<file path="src/rtl/rmii_pkg.sv">
// Shared constants and types for the RMII receive path: speed codes,
// CRC-32 constants, frame_error bit positions and the receiver FSM states.
package rmii_pkg;

    localparam logic [1:0] SPEED_CODE_10_MEGABIT  = 2'd0;
    localparam logic [1:0] SPEED_CODE_100_MEGABIT = 2'd1;

    localparam logic [31:0] CRC32_POLY_REFLECTED = 32'hEDB8_8320;
    localparam logic [31:0] CRC32_INIT           = 32'hFFFF_FFFF;
    localparam logic [31:0] CRC32_RESIDUE        = 32'hDEBB_20E3;

    localparam int FCS_BYTES = 4;

    localparam int FRAME_ERROR_CRC   = 0;
    localparam int FRAME_ERROR_RUNT  = 1;
    localparam int FRAME_ERROR_GIANT = 2;

    typedef enum logic [1:0] {
        S_IDLE,
        S_RECEIVE,
        S_STATUS
    } rx_state_t;

    typedef struct packed {
        logic       good;
        logic [2:0] error;
    } frame_status_t;

endpackage

</file>
<file path="src/rtl/ethernet_crc32_byte.sv">
// Combinational CRC-32 step: folds one byte, LSB first, into the running
// reflected CRC register. Shared with the transmit path.
module ethernet_crc32_byte
    import rmii_pkg::*;
(
    input  logic [31:0] crc_current,
    input  logic [7:0]  data_byte,
    output logic [31:0] crc_next
);

    // Eight shift/xor steps of the reflected LFSR.
    always_comb begin
        crc_next = crc_current ^ {24'h0, data_byte};
        for (int i = 0; i < 8; i++) begin
            crc_next = crc_next[0] ? ((crc_next >> 1) ^ CRC32_POLY_REFLECTED) : (crc_next >> 1);
        end
    end

endmodule

</file>
<file path="src/rtl/rmii_frame_receiver.sv">
// RMII frame receiver: delimits frames from the packaged byte stream, checks
// CRC-32 and length, strips the FCS through a 4-byte delay line and emits
// payload bytes plus one end-of-frame status pulse.
// Optional: RMII_FRAME_RECEIVER_STATS_EN adds good/bad frame counters.
module rmii_frame_receiver
    import rmii_pkg::*;
#(
    parameter int MIN_FRAME_BYTES  = 64,
    parameter int MAX_FRAME_BYTES  = 1518,
    parameter int IDLE_TIMEOUT_100 = 8,
    parameter int IDLE_TIMEOUT_10  = 80
) (
    input  logic        clock,
    input  logic        reset,
    input  logic [8:0]  packaged_data,
    input  logic        packaged_data_valid,
    input  logic [1:0]  speed_code,
    output logic [7:0]  frame_data,
    output logic        frame_data_valid,
    output logic        frame_data_first,
    output logic        frame_status_valid,
    output logic        frame_good,
    output logic [2:0]  frame_error
`ifdef RMII_FRAME_RECEIVER_STATS_EN
    ,
    output logic [31:0] good_frame_count,
    output logic [31:0] bad_frame_count
`endif
);

    localparam int IDLE_MAX = (IDLE_TIMEOUT_10 > IDLE_TIMEOUT_100) ? IDLE_TIMEOUT_10 : IDLE_TIMEOUT_100;
    localparam int IDLE_W   = $clog2(IDLE_MAX + 1);

    localparam logic [IDLE_W-1:0] TIMEOUT_100 = IDLE_W'(IDLE_TIMEOUT_100);
    localparam logic [IDLE_W-1:0] TIMEOUT_10  = IDLE_W'(IDLE_TIMEOUT_10);

    localparam logic [10:0] MIN_COUNT       = 11'(MIN_FRAME_BYTES);
    localparam logic [10:0] MAX_COUNT       = 11'(MAX_FRAME_BYTES);
    // Last byte count that still pushes a payload byte out of the delay line.
    localparam logic [10:0] LAST_COUNT      = 11'(MAX_FRAME_BYTES + FCS_BYTES);
    localparam logic [10:0] FIRST_OUT_COUNT = 11'(FCS_BYTES + 1);

    rx_state_t                    state, state_next;
    logic                         frame_open;   // bytes of a frame are being accepted
    logic                         speed_100;    // speed latched at frame start
    logic [10:0]                  byte_count, count_inc;
    logic [IDLE_W-1:0]            idle_count;
    logic [31:0]                  crc, crc_seed, crc_next;
    logic [FCS_BYTES-1:0][7:0]    delay_line;   // [0] newest, [FCS_BYTES-1] oldest
    logic                         byte_start, byte_more, timeout_hit, end_of_frame, data_fire;
    frame_status_t                status;

    // Input decode and datapath qualifiers.
    always_comb begin
        byte_start  = packaged_data_valid & packaged_data[8];
        byte_more   = packaged_data_valid & ~packaged_data[8] & frame_open;
        count_inc   = (byte_count == 11'h7FF) ? byte_count : byte_count + 11'd1;
        timeout_hit = idle_count >= (speed_100 ? TIMEOUT_100 : TIMEOUT_10);
        data_fire   = byte_more && (count_inc >= FIRST_OUT_COUNT) && (count_inc <= LAST_COUNT);
        crc_seed    = byte_start ? CRC32_INIT : crc;
    end

    ethernet_crc32_byte u_crc (
        .crc_current (crc_seed),
        .data_byte   (packaged_data[7:0]),
        .crc_next    (crc_next)
    );

    // Next-state and end-of-frame status; a flagged byte closes the old frame
    // and opens the new one in the same cycle.
    always_comb begin
        state_next                     = state;
        end_of_frame                   = 1'b0;
        status                         = '0;
        status.error[FRAME_ERROR_CRC]   = (crc != CRC32_RESIDUE);
        status.error[FRAME_ERROR_RUNT]  = (byte_count < MIN_COUNT);
        status.error[FRAME_ERROR_GIANT] = (byte_count > MAX_COUNT);
        status.good                    = ~|status.error;
        case (state)
            S_IDLE: begin
                if (byte_start) state_next = S_RECEIVE;
            end
            S_RECEIVE: begin
                if (byte_start || timeout_hit || (byte_count > LAST_COUNT)) begin
                    end_of_frame = 1'b1;
                    state_next   = S_STATUS;
                end
            end
            S_STATUS: begin
                state_next = (byte_start || frame_open) ? S_RECEIVE : S_IDLE;
            end
            default: state_next = S_IDLE;
        endcase
    end

    // State register.
    always_ff @(posedge clock or posedge reset) begin
        if (reset) state <= S_IDLE;
        else       state <= state_next;
    end

    // Byte capture: CRC, byte count, delay line, idle counter, latched speed.
    always_ff @(posedge clock or posedge reset) begin
        if (reset) begin
            frame_open <= 1'b0;
            speed_100  <= 1'b0;
            byte_count <= '0;
            idle_count <= '0;
            crc        <= CRC32_INIT;
            delay_line <= '0;
        end else begin
            if (byte_start) begin
                frame_open <= 1'b1;
                speed_100  <= (speed_code == SPEED_CODE_100_MEGABIT);
                byte_count <= 11'd1;
                crc        <= crc_next;
                delay_line <= {{(FCS_BYTES-1){8'h00}}, packaged_data[7:0]};
            end else begin
                if (byte_more) begin
                    byte_count <= count_inc;
                    crc        <= crc_next;
                    delay_line <= {delay_line[FCS_BYTES-2:0], packaged_data[7:0]};
                end
                if (end_of_frame) frame_open <= 1'b0;
            end
            if (packaged_data_valid)  idle_count <= '0;
            else if (idle_count != '1) idle_count <= idle_count + IDLE_W'(1);
        end
    end

    // Registered payload and status outputs.
    always_ff @(posedge clock or posedge reset) begin
        if (reset) begin
            frame_data         <= '0;
            frame_data_valid   <= 1'b0;
            frame_data_first   <= 1'b0;
            frame_status_valid <= 1'b0;
            frame_good         <= 1'b0;
            frame_error        <= '0;
        end else begin
            frame_data_valid   <= data_fire;
            frame_data_first   <= data_fire && (count_inc == FIRST_OUT_COUNT);
            if (data_fire) frame_data <= delay_line[FCS_BYTES-1];
            frame_status_valid <= end_of_frame;
            frame_good         <= end_of_frame & status.good;
            frame_error        <= end_of_frame ? status.error : 3'b000;
        end
    end

`ifdef RMII_FRAME_RECEIVER_STATS_EN
    // Good/bad frame tallies, wrapping at 2^32.
    always_ff @(posedge clock or posedge reset) begin
        if (reset) begin
            good_frame_count <= '0;
            bad_frame_count  <= '0;
        end else if (frame_status_valid) begin
            if (frame_good) good_frame_count <= good_frame_count + 32'd1;
            else            bad_frame_count  <= bad_frame_count + 32'd1;
        end
    end
`endif

endmodule
</file>
<file path="config.mk">
export PLATFORM = asap7
export DESIGN_NAME = rmii_frame_receiver
export DESIGN_NICKNAME = d
export VERILOG_FILES = /design/src/rtl/rmii_pkg.sv /design/src/rtl/ethernet_crc32_byte.sv /design/src/rtl/rmii_frame_receiver.sv
export SDC_FILE = /design/constraint.sdc
export NUM_CORES = 1
export LEC_CHECK = 0
export ABC_AREA = 1
export BUFFER_PORTS_ARGS = -buffer_cell BUFx2_ASAP7_75t_R
export CAP_MARGIN = 25
export CELL_PAD_IN_SITES_DETAIL_PLACEMENT = 0
export CELL_PAD_IN_SITES_GLOBAL_PLACEMENT = 2
export CORE_ASPECT_RATIO = 0.8
export CORE_MARGIN = 1.5
export CORE_UTILIZATION = 26
export CORNER = WC
export DETAILED_ROUTE_END_ITERATION = 10
export PLACE_DENSITY = 0.59
export SYNTH_ARGS = -nofsm -noshare
export SYNTH_HDL_FRONTEND = slang
export SYNTH_SLANG_ARGS = --single-unit
</file>
<file path="constraint.sdc">
# times in ps, capacitances in fF
create_clock -name clock -period 1263 [get_ports clock]
set_clock_uncertainty 5 [all_clocks]
set_input_delay 63.15 -clock clock [delete_from_list [all_inputs] [get_ports clock]]
set_output_delay 63.15 -clock clock [all_outputs]
set_load 2 [all_outputs]
</file>
==> results of run 1 <==
power by group:
group          internal [mW]  total [mW]  switching, mW
combinational          0.118       0.219          0.100
clock                 0.0155      0.0451         0.0296
sequential            0.0874       0.103         0.0155
total                  0.221       0.367          0.145
per-layer routing:
metal / track usage, % / up-vias / part of all wire (%)
M7: 0 / - / 0
M6: 0 / 0 / 0
M5: 0.685 / 0 / 1.1
M4: 1.70 / 22 / 5.2
M3: 9.06 / 170 / 45
M2: 13.0 / 3336 / 48
M1: - / 2167 / -
sequential cells by signal, summed over array words and instances (netlist names):
name and cells:
crc 32, delay_line 32, byte_count 11, frame_data 8
idle_count 7, frame_error 3, state 2, frame_data_first 1
frame_data_valid 1, frame_good 1, frame_open 1, frame_status_valid 1
speed_100 1
timing repair:
action,4_1_cts,5_1_grt
setup endpoints to repair,0,0
hold endpoints to repair,18,0
setup buffers,0,0
hold buffers,11,0
cell usage after synthesis, drive strengths merged, types with 2 or more instances:
cell type and number:
OA211 4, OA21 8, NOR2 38, OAI22 4
NOR3 5, OR4 5, AND2 22, AO22 29
AOI21 16, DFFASRHQN 101, INV 105, AO21 43
XOR2 62, OR3 11, BUF 26, AND4 3
OAI21 31, XNOR2 5, AND5 2, AND3 27
NAND2 68, NAND3 10
worst max-delay path, delay by kind of cell, from the launching register on:
kind	cells	cell delay, ps
and+or+nand+nor	3	156
AOI/OAI and AO/OA	1	40
DFF	1	113
buffers and inverters	2	244
worst max-delay path by stage:
stage | from | endpoint | depth (start not counted)
2_1_floorplan | reset | crc[0] | 1
3_3_place_gp | packaged_data_valid | crc[20] | 11
3_5_place_dp | packaged_data_valid | crc[23] | 11
4_1_cts | frame_open | crc[23] | 6
5_1_grt | frame_open | crc[23] | 6
6_report | frame_open | crc[23] | 6
layout by cell type, fill, tap and decap left out, drive strengths merged, types with 27 or more instances in the layout:
master     Yosys  final
INV          105    109
DFFASRHQN    101    101
TIEHI          1    101
NAND2         68     68
XOR2          62     62
BUF           26     55
AO21          43     43
NOR2          38     38
OAI21         31     31
AO22          29     29
AND3          27     27
logic make-up after synthesis:
kind of cell / count (synthesis) / synth area share (%)
other cells: 1 / 0.0487
flops: 101 / 42.6
simple gates: 192 / 20.7
compound gates: 137 / 17.0
xor+xnor: 67 / 12.0
buf+inv: 131 / 7.63
layout make-up:
type | count | area (µm²) | area share (%)
clock buffer | 10 | 1.09 | 1.08
clock inverter | 6 | 1.18 | 1.17
inverter | 105 | 4.71 | 4.65
multi-input combinational | 396 | 44.7 | 44.1
sequential | 101 | 38.3 | 37.8
tap | 122 | 3.56 | 3.51
tie | 101 | 4.42 | 4.36
timing repair buffer | 45 | 3.34 | 3.30
==> qor.csv, run 1 <==
stage,metric,value,unit
status,run_status,"finished, final reports clean",
die,floorplan.die.width,23.8,µm
drt,via_count,5695,
logic_synthesis,synthDominantCellAreaShare,42.6,%
logic_synthesis,synth_cell_type_count,36,
setup_path,crit_path_end_kind,flop,
clock_network,worst_setup_hold_path_clk_slew,50,ps
setup_path,worstReg2RegEnd,crc[23],
drt,antenna_left,0,
placement,numPortBuffers,28,
setup_path,reg2reg_setup_slack,670,ps
logic_synthesis,postSynth.asyncResetShare,100,%
drt,route.detailed.vias_per_inst,6.43,
clock_network,clock_tree.buffer_depth,2,
placement,gp_routability_congestion,0.536,
clock_network,cts-buffers-inserted,9,
die,rows,61,
global_route,grt_use_total,4.98,%
clock_network,postCtsResizedCells,0,
sta,setup-tns-final,0,ps
final_layout,area_delta_synth_final,12.7,%
sta,grt_setup_unrepaired,false,
job,cap_violations,0,
pwr,power.leakage,862,nW
placement,dp_cells,859,
logic_synthesis,ys_warn_count,1,
logic_synthesis,syn_inst,629,
pwr,max-vdd-ir-drop,1.11,mV
logic_synthesis,netlist_area,89.8,µm²
drt,wl,1890,µm
drt,drt_drc_violations_left,0,
setup_path,critical_path_cell_list,OR3x1 > AND2x2 > INVx2 > BUFx2 > OAI21x1 > NAND2x2,
global_route,grt_pass1_wl,2930,µm
worst_hold_path,worstHoldPathCells,3,
setup_path,peak_fanout_along_the_critical_path,34,
sta,finalMaxSlewViolations,0,
setup_path,setup.worst_path.class,flop to flop,
die,die_height,19.6,µm
logic_synthesis,ys_dominant_reg_cell,DFFASRHQNx1_ASAP7_75t_R,
die,initial_standard_cell_utilization_of_the_core,26.3,%
setup_path,timing.critical_path.arrival,666,ps
placement,postPlaceCellArea,98.2,µm²
final_layout,fill_count,1566,
placement,detailedPlacementHpwl,1370,µm
sta,timing.final.setup_violations,0,
final_layout,postLayoutCoreUtil,29.6,%
setup_path,worst-r2r-cell-count,6,
die,design.die.area,467,µm²
final_layout,post_route_cells_drive_above_1_share,22.9,%
sta,final.hold.worst_slack,10.5,ps
final_layout,final_net_count,773,
final_layout,layout.cells.non_filler,886,
placement,pre_cts_slack,574,ps
drt,m4_length,99,µm
sta,timing.max_slew.rel_slack,21.8,%
die,design.core.area,342,µm²
logic_synthesis,sequential_to_total_area_share_from_yosys_stat,42.6,%
drt,first_pass_iters,4,
sta,min_period,593,ps
die,design.portCount,29,
pwr,power,0.367,mW
clock_network,insertion_delay,106,ps
drt,initialDrtViolationCount,148,
drt,m3_length,855,µm
sta,final.period_utilization,47.0,%
global_route,first_global_vias,5236,
sta,layout_setup_ws,670,ps
setup_path,crit-reg2reg-launch,frame_open,
setup_path,worstPathRequired,1336,ps
final_layout,count_of_inserted_antenna_diode_cells,0,
global_route,overflow,0,
clock_network,htreeDepth,3,
clock_network,tritoncts,built,
clock_network,clock-sinks,101,
logic_synthesis,synth_seq_cells,101,
setup_path,cp-start-kind,flop,
logic_synthesis,synthesis.area_per_instance,0.143,µm²
drt,post_drt_wl_per_cell,2.14,µm
setup_path,cpMaxStageDelayCell,INVx2_ASAP7_75t_R,
worst_hold_path,min_to,delay_line[7],
global_route,grt_start_max_net_pins,61,
worst_hold_path,holdCritStartpoint,packaged_data[7],
logic_synthesis,post-synth-top-area-cell,DFFASRHQNx1_ASAP7_75t_R,
drt,wl_m2,917,µm
pwr,cellPowerDensity,3630,mW/mm²
sta,max_freq,1.69,GHz
worst_hold_path,min-delay-path-class,primary input to flop,
sta,final-hold-violation-count,0,
logic_synthesis,post_synth_main_area_contributors,"DFFASRHQNx1_ASAP7_75t_R 43%, XOR2x2_ASAP7_75t_R 11%, NAND2x1_ASAP7_75t_R 6.0%",
sta,worst_slew_pin_slew,250,ps
clock_network,clk_root_buffer_cell,BUFx4_ASAP7_75t_R,
final_layout,fin_area,101,µm²
setup_path,worst_path_largest_cell_delay,139,ps
Power figures use the tool's default switching activity.
==> run 2, diff against run 1 <==
PLACE_DENSITY = 0.61   (was 0.59)
clock period = 470 ps   (was 1263 ps; I/O delays follow)
==> qor.csv, run 2 (synthesized netlist as in run 1, its figures left out) <==
stage,metric,value,unit
setup_path,worstPathRequired,541,ps
sta,timing.final.setup_violations,0,
pwr,internal_power,0.635,mW
sta,final-hold-violation-count,0,
final_layout,layout.area.seq,38.3,µm²
drt,drt_drc_violations_left,0,
setup_path,crit-reg2reg-launch,byte_count[3],
drt,route.detailed.vias_per_inst,6.04,
die,initial_standard_cell_utilization_of_the_core,26.3,%
final_layout,post_route_cells_drive_above_1_share,32.0,%
die,die_height,19.6,µm
clock_network,clock-sinks,101,
setup_path,worst-r2r-cell-count,11,
pwr,clock_network_power_share,10.7,%
die,design.die.area,467,µm²
die,design.core.area,342,µm²
final_layout,count_of_inserted_antenna_diode_cells,0,
drt,wl,1910,µm
setup_path,setup.worst_path.class,flop to flop,
sta,min_period,468,ps
placement,numPortBuffers,28,
clock_network,tritoncts,built,
job,cap_violations,0,
sta,worst_slew_pin_slew,210,ps
final_layout,final_cell_mix,"118 x BUFx2_ASAP7_75t_R, 101 x DFFASRHQNx1_ASAP7_75t_R, 101 x TIEHIx1_ASAP7_75t_R, 97 x INVx1_ASAP7_75t_R",
pwr,max-vdd-ir-drop,3.19,mV
sta,layout_setup_ws,1.73,ps
clock_network,htreeDepth,3,
clock_network,clk_root_buffer_cell,BUFx4_ASAP7_75t_R,
pwr,power,1.04,mW
global_route,first_global_vias,5325,
drt,via_count,5907,
sta,max_freq,2.14,GHz
die,rows,61,
global_route,grt_start_max_net_pins,51,
setup_path,reg2reg_setup_slack,2,ps
sta,finalMaxSlewViolations,0,
setup_path,peak_fanout_along_the_critical_path,10,
setup_path,cp-start-kind,flop,
die,floorplan.die.width,23.8,µm
final_layout,multi_input_comb_area,44.9,µm²
status,run_status,"finished, final reports clean",
global_route,grt_pass1_wl,2980,µm
pwr,power_switching_share,38.6,%
sta,grt_setup_unrepaired,true,
global_route,overflow,0,
sta,final.period_utilization,99.6,%
sta,timing.max_slew.rel_slack,34.2,%
clock_network,worst_setup_hold_path_clk_slew,51,ps
placement,dp_cells,926,
global_route,grt_use_total,5.07,%
drt,post_drt_wl_per_cell,1.95,µm
final_layout,area_delta_synth_final,21.1,%
die,design.portCount,29,
pwr,combinationalPowerShare,62.9,%
drt,antenna_left,0,
final_layout,layout_commonest_cell,BUFx2_ASAP7_75t_R,
pwr,cellPowerDensity,9510,mW/mm²
final_layout,final_net_count,865,
final_layout,layout.cells.non_filler,978,
clock_network,insertion_delay,103,ps
pwr,power.switching,0.399,mW
final_layout,fill_count,1703,
placement,pre_cts_slack,1.22,ps
worst_hold_path,min-delay-path-class,primary input to async pin,
setup_path,worstReg2RegEnd,frame_data[7],
setup_path,timing.critical_path.arrival,539,ps
pwr,power.sequential.fraction,26.4,%
drt,first_pass_iters,3,
drt,initialDrtViolationCount,134,
clock_network,clock_tree.buffer_depth,2,
placement,detailedPlacementHpwl,1440,µm
sta,final.hold.worst_slack,4.83,ps
placement,gp_routability_congestion,0.542,
final_layout,biggestRegsByFlops,"crc x32, delay_line x32, byte_count x11",
pwr,power.leakage,1000,nW
clock_network,cts-buffers-inserted,9,
setup_path,crit_path_end_kind,flop,
final_layout,postLayoutCoreUtil,31.9,%
-- run 2: cell count changes in the layout (fill, tap and decap cells not counted), moves of 3 or more --
cell	delta
BUFx6f_ASAP7_75t_R	+8
BUFx2_ASAP7_75t_R	+75
INVx2_ASAP7_75t_R	+3
INVx1_ASAP7_75t_R	-4
BUFx3_ASAP7_75t_R	+10
-- run 2: area by class of cell --
class,count,area share (%)
sequential,101,35.2
tie,101,4.06
multi-input combinational,396,41.3
clock inverter,5,0.871
timing repair buffer,137,9.94
clock buffer,11,0.978
tap,122,3.27
inverter,105,4.41
-- run 2: through the flow --
stage	area (µm²)	setup TNS, ps
3_3_place_gp	104	0
3_5_place_dp	104	0
2_1_floorplan	94.4	-273
6_report	109	0
5_1_grt	109	-213
4_1_cts	108	-0.717
-- run 2: worst max-delay path, cell delays in order, from the launching register on --
cell and delay, ps:
DFFASRHQNx1_ASAP7_75t_R 100, NOR2x1_ASAP7_75t_R 35, NAND2x2_ASAP7_75t_R 32, NOR2x2_ASAP7_75t_R 32, NAND2x2_ASAP7_75t_R 41, AOI21x1_ASAP7_75t_R 32
OAI21x1_ASAP7_75t_R 36, NOR2x1_ASAP7_75t_R 28, AOI21x1_ASAP7_75t_R 24, BUFx6f_ASAP7_75t_R 38, NAND2x1_ASAP7_75t_R 19, NAND2x1_ASAP7_75t_R 17
-- run 2: how the worst max path moves through the flow --
| stage | cells past startpoint | slack, ps | startpoint | endpoint |
|---|---|---|---|---|
| 2_1_floorplan | 10 | -32 | byte_count[0] | frame_data[0] |
| 3_3_place_gp | 12 | 5 | byte_count[2] | frame_data[7] |
| 3_5_place_dp | 12 | 1 | byte_count[2] | frame_data[2] |
| 4_1_cts | 12 | -0.6 | byte_count[1] | frame_data[2] |
| 5_1_grt | 11 | -28 | byte_count[3] | frame_data[6] |
| 6_report | 11 | 2 | byte_count[3] | frame_data[7] |
-- run 2: per-layer routing --
layer | routed length [µm] | vias up | track usage (%)
M1 | - | 2351 | -
M2 | 975 | 3396 | 14.2
M3 | 828 | 142 | 8.61
M4 | 80 | 18 | 1.33
M5 | 23 | 0 | 0.865
M6 | 0 | 0 | 0
M7 | 0 | - | 0
-- run 2: power groups by stage --
stage / registers, mW / clock network (mW) / logic, mW
detailed placement: 0.278 / 0 / 0.646
CTS: 0.273 / 0.115 / 0.653
finish: 0.273 / 0.111 / 0.651
floorplan: 0.273 / 0 / 0.532
global placement: 0.278 / 0 / 0.647
global route: 0.277 / 0.119 / 0.684
-- run 2: repair_timing --
item / CTS / global route
hold endpoints to repair: 61 / 2
hold buffers: 28 / 2
pin swaps: 4 / 8
gates resized for setup: 5 / 5
setup endpoints to repair: 11 / 18
setup buffers: 1 / 5
==> run 3, diff against run 2 <==
ABC_AREA = unset   (was 1)
==> qor.csv, run 3 <==
stage,metric,value,unit
logic_synthesis,synthDominantCellAreaShare,41.8,%
sta,worst_slew_pin_slew,254,ps
sta,timing.max_slew.rel_slack,20.7,%
clock_network,cts-buffers-inserted,9,
die,rows,61,
logic_synthesis,post_synth_main_area_contributors,"DFFASRHQNx1_ASAP7_75t_R 42%, XNOR2x2_ASAP7_75t_R 5.8%, OAI21x1_ASAP7_75t_R 5.4%",
logic_synthesis,sequential_to_total_area_share_from_yosys_stat,41.8,%
setup_path,worstPathBufferInverterCount,0,
logic_synthesis,ys_warn_count,1,
logic_synthesis,post-synth-top-area-cell,DFFASRHQNx1_ASAP7_75t_R,
sta,layout_setup_ws,-4.74,ps
global_route,first_global_vias,5819,
final_layout,final_net_count,839,
final_layout,post_route_cells_drive_above_1_share,33.3,%
logic_synthesis,synth_seq_cells,101,
clock_network,worst_setup_hold_path_clk_slew,49,ps
global_route,grt_use_total,5.62,%
sta,grt_setup_unrepaired,true,
drt,top_layer_used,M5,
logic_synthesis,netlist_area,91.5,µm²
die,initial_standard_cell_utilization_of_the_core,26.5,%
drt,antenna_left,0,
placement,dp_cells,898,
drt,first_pass_iters,4,
global_route,overflow,0,
logic_synthesis,postSynth.asyncResetShare,100,%
drt,m4_length,123,µm
setup_path,cp-start-kind,flop,
final_layout,final_cell_mix,"101 x DFFASRHQNx1_ASAP7_75t_R, 101 x TIEHIx1_ASAP7_75t_R, 101 x BUFx2_ASAP7_75t_R, 55 x INVx1_ASAP7_75t_R, 45 x AO21x1_ASAP7_75t_R",
pwr,cellPowerDensity,8710,mW/mm²
sta,finalMaxSlewViolations,0,
final_layout,area_delta_synth_final,19.0,%
clock_network,clock_tree.buffer_depth,2,
setup_path,peak_fanout_along_the_critical_path,4,
sta,final-hold-violation-count,0,
die,design.die.area,474,µm²
setup_path,setup.worst_path.class,flop to flop,
sta,max_freq,2.11,GHz
logic_synthesis,yosysMostFrequentCell,DFFASRHQNx1_ASAP7_75t_R,
drt,wl_m2,1060,µm
global_route,grt_start_max_net_pins,63,
setup_path,worst_path_largest_cell_delay,122,ps
final_layout,biggestRegsByFlops,"crc x32, delay_line x32, byte_count x11",
setup_path,timing.critical_path.max_delay_family,compound AO/OA/AOI/OAI gates,
setup_path,critical_path_cell_list,XOR2x2 > AO21x1 > OA211x2 > OR4x1 > NAND2x1 > AO221x1,
sta,final.period_utilization,101,%
clock_network,clk_root_buffer_cell,BUFx4_ASAP7_75t_R,
worst_hold_path,min-delay-path-class,primary input to async pin,
status,violations,setup timing,
pwr,power.leakage,1030,nW
pwr,power,0.948,mW
job,cap_violations,0,
sta,timing.final.setup_violations,11,
pwr,max-vdd-ir-drop,2.37,mV
logic_synthesis,synthesis.area_per_instance,0.146,µm²
drt,post_drt_wl_per_cell,2.32,µm
setup_path,crit_path_end_kind,flop,
drt,via_count,6631,
setup_path,worstPathRequired,540,ps
clock_network,htreeDepth,3,
clock_network,clock-sinks,101,
clock_network,tritoncts,built,
placement,detailedPlacementHpwl,1610,µm
die,floorplan.die.width,24.0,µm
final_layout,layout.cells.non_filler,952,
die,design.portCount,29,
logic_synthesis,synth_cell_type_count,35,
drt,wl,2210,µm
logic_synthesis,ys_dominant_reg_cell,DFFASRHQNx1_ASAP7_75t_R,
die,design.core.area,345,µm²
drt,drt_drc_violations_left,0,
placement,numPortBuffers,28,
logic_synthesis,list_of_most_frequent_post_synthesis_cells,"101 x DFFASRHQNx1_ASAP7_75t_R, 57 x INVx1_ASAP7_75t_R, 45 x AO21x1_ASAP7_75t_R",
drt,initialDrtViolationCount,175,
clock_network,insertion_delay,103,ps
logic_synthesis,syn_inst,628,
setup_path,timing.critical_path.arrival,545,ps
die,die_height,19.8,µm
drt,m3_length,991,µm
drt,route.detailed.vias_per_inst,6.97,
status,run_status,"complete, but fails checks",
placement,gp_routability_congestion,0.573,
sta,min_period,475,ps
global_route,grt_pass1_wl,3350,µm
final_layout,count_of_inserted_antenna_diode_cells,0,
setup_path,cpMaxStageDelayCell,DFFASRHQNx1_ASAP7_75t_R,
-- run 3: cells by family (layout without fill, tap and decap cells) --
| kind of cell | count (synthesis) | in the layout | synth area share (%) |
|---|---|---|---|
| and+or+nand+nor | 198 | 198 | 20.2 |
| AOI/OAI and AO/OA | 178 | 178 | 22.6 |
| DFF | 101 | 101 | 41.8 |
| buffers and inverters | 99 | 201 | 6.31 |
| xor gates and xnor gates | 51 | 51 | 8.94 |
| other | 1 | 101 | 0.0478 |
-- run 3: metal layers --
layer / track usage [%] / up-vias
M7: 0 / -
M6: 0 / 0
M5: 0.968 / 0
M4: 1.62 / 34
M3: 10.2 / 247
M2: 14.8 / 3881
M1: - / 2469
-- run 3: worst paths after layout --
| kind | startpoint | endpoint | slack, ps | depth (start not counted) |
|---|---|---|---|---|
| setup reg to reg | crc[1] | crc[23] | -5 | 6 |
| hold reg to reg | delay_line[11] | delay_line[19] | 67 | 1 |
| max in group asynchronous | reset | byte_count[6] | 278 | 5 |
| min in group clock | packaged_data[5] | delay_line[5] | 9 | 4 |
| setup / recovery | crc[1] | crc[23] | -5 | 6 |
| hold / removal | reset | delay_line[24] | 9 | 4 |
-- run 3: per-stage QoR --
step | utilization [%] | setup slack, ps | instance area, µm² | setup TNS (ps) | hold slack (ps)
2_1_floorplan | - | -83.0 | 95.9 | -798 | 27.9
3_5_place_dp | 30.0 | -4.18 | 104 | -9.83 | 58.2
3_3_place_gp | 30.0 | -4.32 | 104 | -5.18 | 55.5
6_report | 31.6 | -4.74 | 109 | -35.1 | 8.93
5_1_grt | 31.6 | -18.7 | 109 | -210 | 1.07
4_1_cts | 31.3 | -4.64 | 108 | -34.7 | 2.20
-- run 3: what timing repair did --
item / CTS / global route
gates resized for setup: 6 / 5
hold endpoints to repair: 74 / 1
pin swaps: 10 / 13
hold buffers: 25 / 1
setup buffers: 5 / 6
cloned: 1 / 0
setup endpoints to repair: 19 / 23
-- run 3: where the power goes --
| group | internal, mW | switching [mW] |
|---|---|---|
| Clock | 0.0465 | 0.0735 |
| Combinational | 0.286 | 0.249 |
| Sequential | 0.241 | 0.0523 |
| Total | 0.573 | 0.374 |
-- run 3: cell type report --
class,count,area (µm²)
fill,1622,236
tie,101,4.42
timing repair buffer,127,10.2
tap,122,3.56
multi-input combinational,427,47.5
clock inverter,4,0.875
clock buffer,12,1.37
inverter,58,2.62
sequential,101,38.3
-- run 3: worst register-to-register path: cells and delay by family (launching register included) --
kind	cells	stage delay (ps)
AND/OR/NAND/NOR	2	99
flip-flops	1	122
AO/OA/AOI/OAI	3	160
XOR/XNOR	1	64
